<file path="config.mk">
export PLATFORM = asap7
export DESIGN_NAME = pipe_stage_reg
export DESIGN_NICKNAME = d
export VERILOG_FILES = /design/src/rtl/pipe_pkg.sv /design/src/rtl/pipe_skid_buf.sv /design/src/rtl/pipe_stage_reg.sv
export SDC_FILE = /design/constraint.sdc
export NUM_CORES = 1
export LEC_CHECK = 0
export BUFFER_PORTS_ARGS = -buffer_cell BUFx2_ASAP7_75t_R
export CAP_MARGIN = 20
export CORE_ASPECT_RATIO = 1.1
export CORE_MARGIN = 3
export CORE_UTILIZATION = 45
export CORNER = WC
export DETAILED_ROUTE_END_ITERATION = 16
export PLACE_DENSITY = 0.75
export SYNTH_ARGS = -nofsm -noshare
export SYNTH_HDL_FRONTEND = slang
export SYNTH_SLANG_ARGS = --single-unit
</file>
<file path="constraint.sdc">
# times in ps, capacitances in fF
create_clock -name clk -period 460 [get_ports clk]
set_input_delay 69 -clock clk [delete_from_list [all_inputs] [get_ports clk]]
set_output_delay 69 -clock clk [all_outputs]
set_load 2 [all_outputs]
</file>
<file path="src/rtl/pipe_pkg.sv">
// Shared constants for the pipeline-stage register slice: default widths,
// ctrl-bit and data-word indices, event-counter width and a saturating increment.
package pipe_pkg;

    localparam int unsigned CTRL_W_DEF = 8;
    localparam int unsigned REG_W_DEF  = 5;
    localparam int unsigned DATA_W_DEF = 32;
    localparam int unsigned CNT_W      = 16;

    // Control-bit positions within a ctrl beat
    localparam int unsigned C_MEMWR    = 0;
    localparam int unsigned C_BRANCH   = 1;
    localparam int unsigned C_MEMTOREG = 2;
    localparam int unsigned C_REGWR    = 3;
    localparam int unsigned C_JR       = 4;
    localparam int unsigned C_JAL      = 5;
    localparam int unsigned C_J        = 6;
    localparam int unsigned C_ZERO     = 7;

    // Data-word positions within the data bundle
    localparam int unsigned D_PCNEW  = 0;
    localparam int unsigned D_BUSA   = 1;
    localparam int unsigned D_BUSB   = 2;
    localparam int unsigned D_ALUOUT = 3;
    localparam int unsigned D_JPC    = 4;
    localparam int unsigned D_BPC    = 5;
    localparam int unsigned D_INST   = 6;

    // Increment that sticks at all-ones instead of wrapping
    function automatic logic [CNT_W-1:0] sat_inc(input logic [CNT_W-1:0] v);
        return (&v) ? v : v + {{(CNT_W-1){1'b0}}, 1'b1};
    endfunction

endpackage

</file>
<file path="src/rtl/pipe_skid_buf.sv">
// Two-entry skid FIFO used by pipe_stage_reg when PIPE_STAGE_SKID_EN is defined.
// The module only exists in that build. Falling-edge clocked; clr empties both
// entries.
`ifdef PIPE_STAGE_SKID_EN
module pipe_skid_buf #(
    parameter int unsigned W = 8
) (
    input  logic         clk,
    input  logic         rst_n,
    input  logic         clr,
    input  logic         push,
    input  logic         pop,
    input  logic [W-1:0] wdata,
    output logic [W-1:0] rdata,
    output logic         empty,
    output logic         full
);

    logic [W-1:0] r_mem [2];
    logic         r_wptr;
    logic         r_rptr;
    logic [1:0]   r_cnt;

    // Storage, pointers and occupancy; clear wipes entries as well as pointers
    always_ff @(negedge clk or negedge rst_n) begin
        if (!rst_n) begin
            r_mem[0] <= '0;
            r_mem[1] <= '0;
            r_wptr   <= 1'b0;
            r_rptr   <= 1'b0;
            r_cnt    <= '0;
        end else if (clr) begin
            r_mem[0] <= '0;
            r_mem[1] <= '0;
            r_wptr   <= 1'b0;
            r_rptr   <= 1'b0;
            r_cnt    <= '0;
        end else begin
            if (push) begin
                r_mem[r_wptr] <= wdata;
                r_wptr        <= ~r_wptr;
            end
            if (pop) begin
                r_rptr <= ~r_rptr;
            end
            case ({push, pop})
                2'b10:   r_cnt <= r_cnt + 2'd1;
                2'b01:   r_cnt <= r_cnt - 2'd1;
                default: r_cnt <= r_cnt;
            endcase
        end
    end

    assign rdata = r_mem[r_rptr];
    assign empty = (r_cnt == 2'd0);
    assign full  = r_cnt[1];

endmodule
`endif

</file>
<file path="src/rtl/pipe_stage_reg.sv">
// Falling-edge pipeline stage register with valid/ready handshake, flush
// squash and saturating flush/stall counters.
// Build option PIPE_STAGE_SKID_EN: adds a 2-entry skid buffer (registered
// in_ready); default build is a single register with combinational in_ready.
module pipe_stage_reg
    import pipe_pkg::*;
#(
    parameter int unsigned CTRL_W         = CTRL_W_DEF,
    parameter int unsigned REG_W          = REG_W_DEF,
    parameter int unsigned NREG           = 3,
    parameter int unsigned DATA_W         = DATA_W_DEF,
    parameter int unsigned NDATA          = 7,
    parameter int unsigned NFLUSH         = 2,
    parameter int unsigned FLUSH_ZERO_ALL = 1
) (
    input  logic                    clk,
    input  logic                    rst_n,
    input  logic                    in_valid,
    output logic                    in_ready,
    input  logic [CTRL_W-1:0]       in_ctrl,
    input  logic [NREG*REG_W-1:0]   in_reg,
    input  logic [NDATA*DATA_W-1:0] in_data,
    output logic                    out_valid,
    input  logic                    out_ready,
    output logic [CTRL_W-1:0]       out_ctrl,
    output logic [NREG*REG_W-1:0]   out_reg,
    output logic [NDATA*DATA_W-1:0] out_data,
    input  logic [NFLUSH-1:0]       flush,
    output logic [15:0]             flush_cnt,
    output logic [15:0]             stall_cnt
);

    logic                    r_out_valid;
    logic [CTRL_W-1:0]       r_out_ctrl;
    logic [NREG*REG_W-1:0]   r_out_reg;
    logic [NDATA*DATA_W-1:0] r_out_data;
    logic [CNT_W-1:0]        r_flush_cnt;
    logic [CNT_W-1:0]        r_stall_cnt;

    logic                    w_flush;
    logic                    w_hold;
    logic                    w_cap_valid;
    logic [CTRL_W-1:0]       w_cap_ctrl;
    logic [NREG*REG_W-1:0]   w_cap_reg;
    logic [NDATA*DATA_W-1:0] w_cap_data;

    assign w_flush = |flush;
    assign w_hold  = r_out_valid & ~out_ready;

`ifdef PIPE_STAGE_SKID_EN
    localparam int unsigned PAY_W = CTRL_W + NREG*REG_W + NDATA*DATA_W;

    logic             w_sk_push;
    logic             w_sk_pop;
    logic             w_sk_empty;
    logic             w_sk_full;
    logic [PAY_W-1:0] w_sk_rdata;

    // Input bypasses straight to the output register when the skid is empty and
    // the register is free; otherwise it queues behind older beats.
    assign in_ready    = ~w_sk_full;
    assign w_sk_pop    = ~w_flush & ~w_hold & ~w_sk_empty;
    assign w_sk_push   = in_valid & ~w_sk_full & ~w_flush & ~(~w_hold & w_sk_empty);
    assign w_cap_valid = ~w_sk_empty | in_valid;
    assign w_cap_ctrl  = w_sk_empty ? in_ctrl : w_sk_rdata[PAY_W-1 -: CTRL_W];
    assign w_cap_reg   = w_sk_empty ? in_reg  : w_sk_rdata[NDATA*DATA_W +: NREG*REG_W];
    assign w_cap_data  = w_sk_empty ? in_data : w_sk_rdata[NDATA*DATA_W-1:0];

    pipe_skid_buf #(
        .W (PAY_W)
    ) u_skid (
        .clk   (clk),
        .rst_n (rst_n),
        .clr   (w_flush),
        .push  (w_sk_push),
        .pop   (w_sk_pop),
        .wdata ({in_ctrl, in_reg, in_data}),
        .rdata (w_sk_rdata),
        .empty (w_sk_empty),
        .full  (w_sk_full)
    );
`else
    assign in_ready    = out_ready | ~r_out_valid | w_flush;
    assign w_cap_valid = in_valid;
    assign w_cap_ctrl  = in_ctrl;
    assign w_cap_reg   = in_reg;
    assign w_cap_data  = in_data;
`endif

    // Output register: flush beats hold, hold beats capture, otherwise bubble
    always_ff @(negedge clk or negedge rst_n) begin
        if (!rst_n) begin
            r_out_valid <= 1'b0;
            r_out_ctrl  <= '0;
            r_out_reg   <= '0;
            r_out_data  <= '0;
        end else if (w_flush) begin
            r_out_valid <= 1'b0;
            r_out_ctrl  <= '0;
            if (FLUSH_ZERO_ALL != 0) begin
                r_out_reg  <= '0;
                r_out_data <= '0;
            end
        end else if (w_hold) begin
            r_out_valid <= r_out_valid;
        end else if (w_cap_valid) begin
            r_out_valid <= 1'b1;
            r_out_ctrl  <= w_cap_ctrl;
            r_out_reg   <= w_cap_reg;
            r_out_data  <= w_cap_data;
        end else begin
            r_out_valid <= 1'b0;
            r_out_ctrl  <= '0;
        end
    end

    // Saturating event counters; a flushed edge never counts as a stall
    always_ff @(negedge clk or negedge rst_n) begin
        if (!rst_n) begin
            r_flush_cnt <= '0;
            r_stall_cnt <= '0;
        end else begin
            if (w_flush) begin
                r_flush_cnt <= sat_inc(r_flush_cnt);
            end
            if (w_hold & ~w_flush) begin
                r_stall_cnt <= sat_inc(r_stall_cnt);
            end
        end
    end

    assign out_valid = r_out_valid;
    assign out_ctrl  = r_out_ctrl;
    assign out_reg   = r_out_reg;
    assign out_data  = r_out_data;
    assign flush_cnt = r_flush_cnt;
    assign stall_cnt = r_stall_cnt;

endmodule

</file>
After elaboration in Yosys (flattened, before gate mapping)
Cells that the tools add are included.
W data, S select, Z words.
{"block": "word_totals", "register_bits": 280}
{"block": "op_classes", "n_reduce_logical": 7, "addsub": 2, "eq_ne": 1, "bitwise_logic": 9, "muxes": 12}
{"cell": "$mux W224", "count": 3}
{"cell": "$mux W15", "count": 3}
{"cell": "$add A16 B1 Y16 const B", "count": 2}
{"cell": "$reduce_and A16 Y1", "count": 2}
{"cell": "$mux W8", "count": 3}
{"cell": "$reduce_and A2 Y1", "count": 3}
{"cell": "$not A1 Y1", "count": 5}
{"cell": "$mux W1", "count": 3}
{"cell": "$and A1 B1 Y1", "count": 2}
{"cell": "$ne A2 B2 Y1 const B", "count": 1}
{"cell": "$or A1 B1 Y1", "count": 2}
{"cell": "$reduce_bool A2 Y1", "count": 1}
{"cell": "$reduce_or A2 Y1", "count": 1}

Logic depth before layout (Yosys ltp)
Gate-level depths: netlist of the first run.
{"block": "logic_depth", "ltp_word": 4, "ltp_mapped": 7}

==> metrics.yaml, run 1 <==
run_status:
  status: "complete, but fails checks"
  violations: "setup timing"
cts:
  numCtsBuffers: 39
  postCtsHoldBufs: 0
  clock_latency_ps: 171
  path_clk_slew_ps: 17
  root_buffer: "BUFx4"
  htree_levels: 2
  cts_tree: "done"
  cts_buffer_depth: 3
  cts_sinks: 280
timing:
  rsz0062_at_grt: "true"
  maxSlewHeadroom_pct: 53.32
  worst_hold_slack_ps: 100.3
  fin_ws_ps: -238.2
  worst_pin_slew_ps: 149.4
  clock_skew_ps: 13.16
  setup_viol: 298
  hold_viol_final: 0
  slew_violations: 0
critical_path:
  critical_path_class: "register to output port"
  cp.arrival_ps: 629
  r2r_start: "flush_cnt[1]"
  endpoint_kind: "output port"
  startpoint_type: "register"
  worstRegToRegCells: 7
  r2r_slack_ps: -14
  cp_max_fo: 2
  reg2reg_to: "flush_cnt[7]"
  cp.required_ps: 391
hold_path:
  whs_endpoint: "out_ctrl[6]"
  hold_start: "out_ctrl[6]"
  holdCritPathClass: "register to register"
  min_path_cells: 2
place:
  portBuffers: 533
  place_inst: 1970
  dp_hpwl_mm: 4.787
  gp_congestion: 0.6018
  dpl_cell_area_sq_um: 227.2
finish:
  final_common_cell: "INVx1"
  largest_register_ffs: 224
  stdcell_count: 2462
  final_design_area_no_fill_sq_um: 263.6
  fill_cells: 1518
  regArea_sq_um: 106.1
  antenna_cells: 0
  syn_to_final_growth_pct: 58.71
  nNetsFinal: 2547
  multi_input_comb_area_sq_um: 43.55
  layout_common_cells: "571 x INVx1, 464 x BUFx2, 280 x DFFASRHQNx1, 280 x TIEHIx1, 279 x BUFx3"
  drive_above_1_share_pct: 38.00
pwr:
  peakVddDrop_uv: 2106
  p_per_area_nw_per_um2: 5311
  total_power_mw: 1.400
  power_leakage_nw: 3016
floorplanning:
  core_region_area_sq_um: 359.7
  rows: 73
  die_w_microns: 24.32
  boundaryPins: 534
  die-area_sq_um: 635.9
  initial_core_util_pct: 46.17
  die_y_microns: 26.15
logic_synthesis:
  postSynthAreaPerCell_sq_um: 0.1723
  yosysWarnings: 1
  synth_cells: 964
  ys_seq_area_share_pct: 63.90
  synth.distinct_cells: 26
  synth_seq_cells: 280
  syn_area_sq_um: 166.1
detailed_routing:
  drt-pass1-iter-count: 4
  ant_nets: 0
  wl_mm: 6.489
  drcViolationCount: 0
  viasPerCell: 6.513
  detail_route.wirelength.m2_mm: 1.676
  wl_per_cell_microns: 2.636
  vias: 16040
  drt-initial-drc-count: 342
  m4_length_mm: 1.561
  wl_m3_mm: 2.643
global_routing:
  grt_pass1_vias: 15060
  grt_pass1_wl_mm: 8.807
  grt_overflow_total: 0
  grt_max_degree: 56
  grt_use_total_pct: 11.37
job:
  drv_cap: 0
[what timing repair did]
item	CTS	global route
gates resized for setup	302	12
setup buffers	86	66
endpoints found under the setup margin	284	288
pin swaps	8	9
[per-stage QoR]
| step | setup TNS, ps | utilization (%) | worst slack, ps |
|---|---|---|---|
| after floorplan | -16716 | - | -149.9 |
| final | -42635 | 73.28 | -238.2 |
| after detailed placement | -36028 | 63.16 | -173.2 |
| after global routing | -47178 | 73.28 | -258.9 |
| after global placement | -35180 | 63.16 | -168.7 |
| after CTS | -43046 | 71.88 | -248.4 |
[synthesized netlist by cell type]
cell type / n / area [sq um]
TIEHIx1: 1 / 0.04374
OR2x2: 8 / 0.6998
OA21x2: 3 / 0.3062
XNOR2x2: 19 / 3.047
AND3x1: 4 / 0.3499
AOI22x1: 2 / 0.2916
INVx1: 283 / 12.38
BUFx3: 1 / 0.08748
NOR3x1: 1 / 0.1604
NOR2x2: 1 / 0.1458
BUFx2: 54 / 3.937
XNOR2x1: 1 / 0.1750
AND3x4: 1 / 0.2041
OR5x1: 6 / 0.6998
INVx4: 1 / 0.08748
INVx2: 1 / 0.05832
OAI21x1: 3 / 0.3499
AOI21x1: 6 / 0.6998
AO22x1: 247 / 32.41
AND2x2: 3 / 0.2624
NOR2x1: 9 / 0.7873
AND5x1: 1 / 0.1166
AND4x1: 1 / 0.1021
OR3x1: 13 / 1.137
DFFASRHQNx1: 280 / 106.1
OR4x1: 14 / 1.429
[final cells by class]
type,instances,share of cell area (%)
multi-input combinational,343,16.52
sequential,280,40.26
inverter,284,4.789
tie,280,4.645
clock inverter,300,4.988
clock buffer,43,2.738
tap,146,1.615
timing repair buffer,786,24.44
[power breakdown]
part / total, mW / leakage, nW / switching, mW / internal, mW
sequential: 0.415 / 549 / 0.0148 / 0.399
combinational: 0.290 / 2220 / 0.144 / 0.144
clock: 0.695 / 242 / 0.367 / 0.328
[kinds of logic after synthesis]
group	after synthesis	share of synthesized area, %
DFF	280	63.90
AOI/OAI and AO/OA	261	20.50
xor gates and xnor gates	20	1.940
buffers and inverters	340	9.962
other	1	0.02633
and+or+nand+nor	62	3.669
[critical path, cell delays in order, from the launching register on]
cell and delay (ps):
DFFASRHQNx1 101, INVx2 22, AND3x4 43, INVx4 12, BUFx6f 25, BUFx6f 26
[per-layer routing]
metal  vias to the layer above  GRT usage (%)
M1                        5530              -
M2                        8210          19.96
M3                        1851          19.22
M4                         418          11.39
M5                          20          6.728
M6                           6              0
M7                           -              0
[how the worst max path moves through the flow]
stage	start	depth (start not counted)	slack, ps	endpoint
2_1_floorplan	flush[0]	7	-150	stall_cnt[15]
3_3_place_gp	flush[0]	7	-169	stall_cnt[15]
3_5_place_dp	flush[0]	7	-173	stall_cnt[14]
4_1_cts	out_valid	5	-248	in_ready
5_1_grt	out_valid	5	-259	in_ready
6_report	out_valid	5	-238	in_ready
(Power assumes the default switching activity.)
==> run 2: changes to the inputs <==
clock period = 800 ps   (was 460 ps; I/O delays follow)
==> metrics.yaml, run 2 (synthesis gave the netlist of run 1 again) <==
run_status:
  status: "complete, but fails checks"
  violations: "setup timing"
cts:
  path_clk_slew_ps: 19  # +2 ps
  numCtsBuffers: 39  # unchanged
  cts_tree: "done"
  root_buffer: "BUFx4"
  clock_latency_ps: 168  # -3 ps
  htree_levels: 2  # unchanged
  postCtsHoldBufs: 0  # unchanged
  cts_buffer_depth: 3  # unchanged
  cts_sinks: 280  # unchanged
place:
  gp_congestion: 0.5898  # -2.0%
  dp_hpwl_mm: 4.675  # -2.3%
  portBuffers: 533  # unchanged
  place_inst: 1927  # -2.2%
critical_path:
  r2r_slack_ps: 297  # +311 ps
  cp.required_ps: 680  # +289 ps
  endpoint_kind: "output port"
  cp.arrival_ps: 778  # +148 ps
  cp_max_fo: 2  # unchanged
  startpoint_type: "register"
  critical_path_class: "register to output port"
pwr:
  power_leakage_nw: 2943  # -2.4%
  peakVddDrop_uv: 1413  # -33%
  total_power_mw: 0.7994  # -43%
  p_per_area_nw_per_um2: 3076  # -42%
floorplanning:
  die_w_microns: 24.32  # unchanged
  boundaryPins: 534  # unchanged
  initial_core_util_pct: 46.17  # unchanged
  die-area_sq_um: 635.9  # unchanged
  rows: 73  # unchanged
  die_y_microns: 26.15  # unchanged
  core_region_area_sq_um: 359.7  # unchanged
detailed_routing:
  drcViolationCount: 0  # unchanged
  wl_mm: 6.278  # -3.3%
  viasPerCell: 6.424  # -1.4%
  vias: 15450  # -3.7%
  wl_per_cell_microns: 2.610  # -0.96%
  drt-initial-drc-count: 336  # -1.8%
  ant_nets: 0  # unchanged
  drt-pass1-iter-count: 4  # unchanged
global_routing:
  grt_pass1_vias: 14820  # -1.6%
  grt_overflow_total: 0  # unchanged
  grt_pass1_wl_mm: 8.649  # -1.8%
  grt_max_degree: 70  # +25%
  grt_use_total_pct: 11.13  # -0.25 points
timing:
  hold_viol_final: 0  # unchanged
  fin_ws_ps: -97.66  # +140.6 ps
  setup_viol: 281  # -5.7%
  clock_skew_ps: 11.70  # -1.463 ps
  rsz0062_at_grt: "true"
  slew_violations: 0  # unchanged
  worst_pin_slew_ps: 172.7  # +23.30 ps
  maxSlewHeadroom_pct: 46.04  # -7.3 points
finish:
  stdcell_count: 2405  # -2.3%
  final_common_cell: "INVx1"
  syn_to_final_growth_pct: 56.45
  drive_above_1_share_pct: 36.79  # -1.2 points
  largest_register_ffs: 224  # unchanged
  antenna_cells: 0  # unchanged
  nNetsFinal: 2494  # -2.1%
  layout_common_cells: "560 x INVx1, 410 x BUFx2, 280 x DFFASRHQNx1, 280 x TIEHIx1, 274 x BUFx3"
job:
  drv_cap: 0  # unchanged
hold_path:
  holdCritPathClass: "register to register"
[run 2: changes by cell type in the layout (fill, tap and decap cells not counted), sizes merged]
cell	delta
BUF	-54
INV	-3
[run 2: what timing repair did]
item                                    in CTS  in global routing
setup buffers                               90                 51
gates resized for setup                    308                  8
endpoints found under the setup margin     281                281
pin swaps                                    0                  0
[run 2: per-stage QoR]
step / TNS [ps] / setup slack (ps) / instance area, sq um / utilization, % / hold slack (ps)
after global routing: -13136 / -109.4 / 259.9 / 72.24 / 106.0
final: -8412 / -97.66 / 259.9 / 72.24 / 103.8
after floorplan: -148.9 / -30.94 / 178.3 / - / 83.22
after detailed placement: -4304 / -54.69 / 224.2 / 62.31 / 87.02
after global placement: -4130 / -51.00 / 224.2 / 62.31 / 87.98
after CTS: -9648 / -98.78 / 255.9 / 71.12 / 102.8
[run 2: final timing paths]
check                        startpoint       endpoint  depth (start not counted)
max                           out_valid       in_ready                          4
min                        out_data[43]   out_data[43]                          2
max reg2reg                stall_cnt[3]  stall_cnt[13]                          6
min reg2reg                out_data[43]   out_data[43]                          2
max in group asynchronous         rst_n   out_data[24]                          2
min in group asynchronous         rst_n  out_data[114]                          1
[run 2: area by class of cell]
| cell class | instances | area [sq um] |
|---|---|---|
| clock inverters | 297 | 13.08 |
| multi-input cells | 343 | 43.38 |
| clock buffers | 42 | 7.071 |
| flip-flops and latches | 280 | 106.1 |
| inverters | 284 | 12.73 |
| fillers | 1533 | 99.87 |
| well taps | 146 | 4.257 |
| tie cells | 280 | 12.25 |
| repair buffers | 733 | 60.97 |
[run 2: worst max-delay path, cell delays in order, from the launching register on]
cell	delay, ps
DFFASRHQNx1	104
INVx2	23
AND3x4	44
INVx4	12
BUFx6f	25
[run 2: layer usage]
layer  track usage, %  wire [microns]
M2              20.68            1721
M3              17.11            2391
M4              11.83            1581
M5              6.841             581
M6                  0               0
M7                  0               1
[run 2: report_power, final]
part | switching [mW] | internal (mW)
logic | 0.0817 | 0.0810
clock network | 0.209 | 0.186
registers | 0.00946 | 0.230
total | 0.300 | 0.497
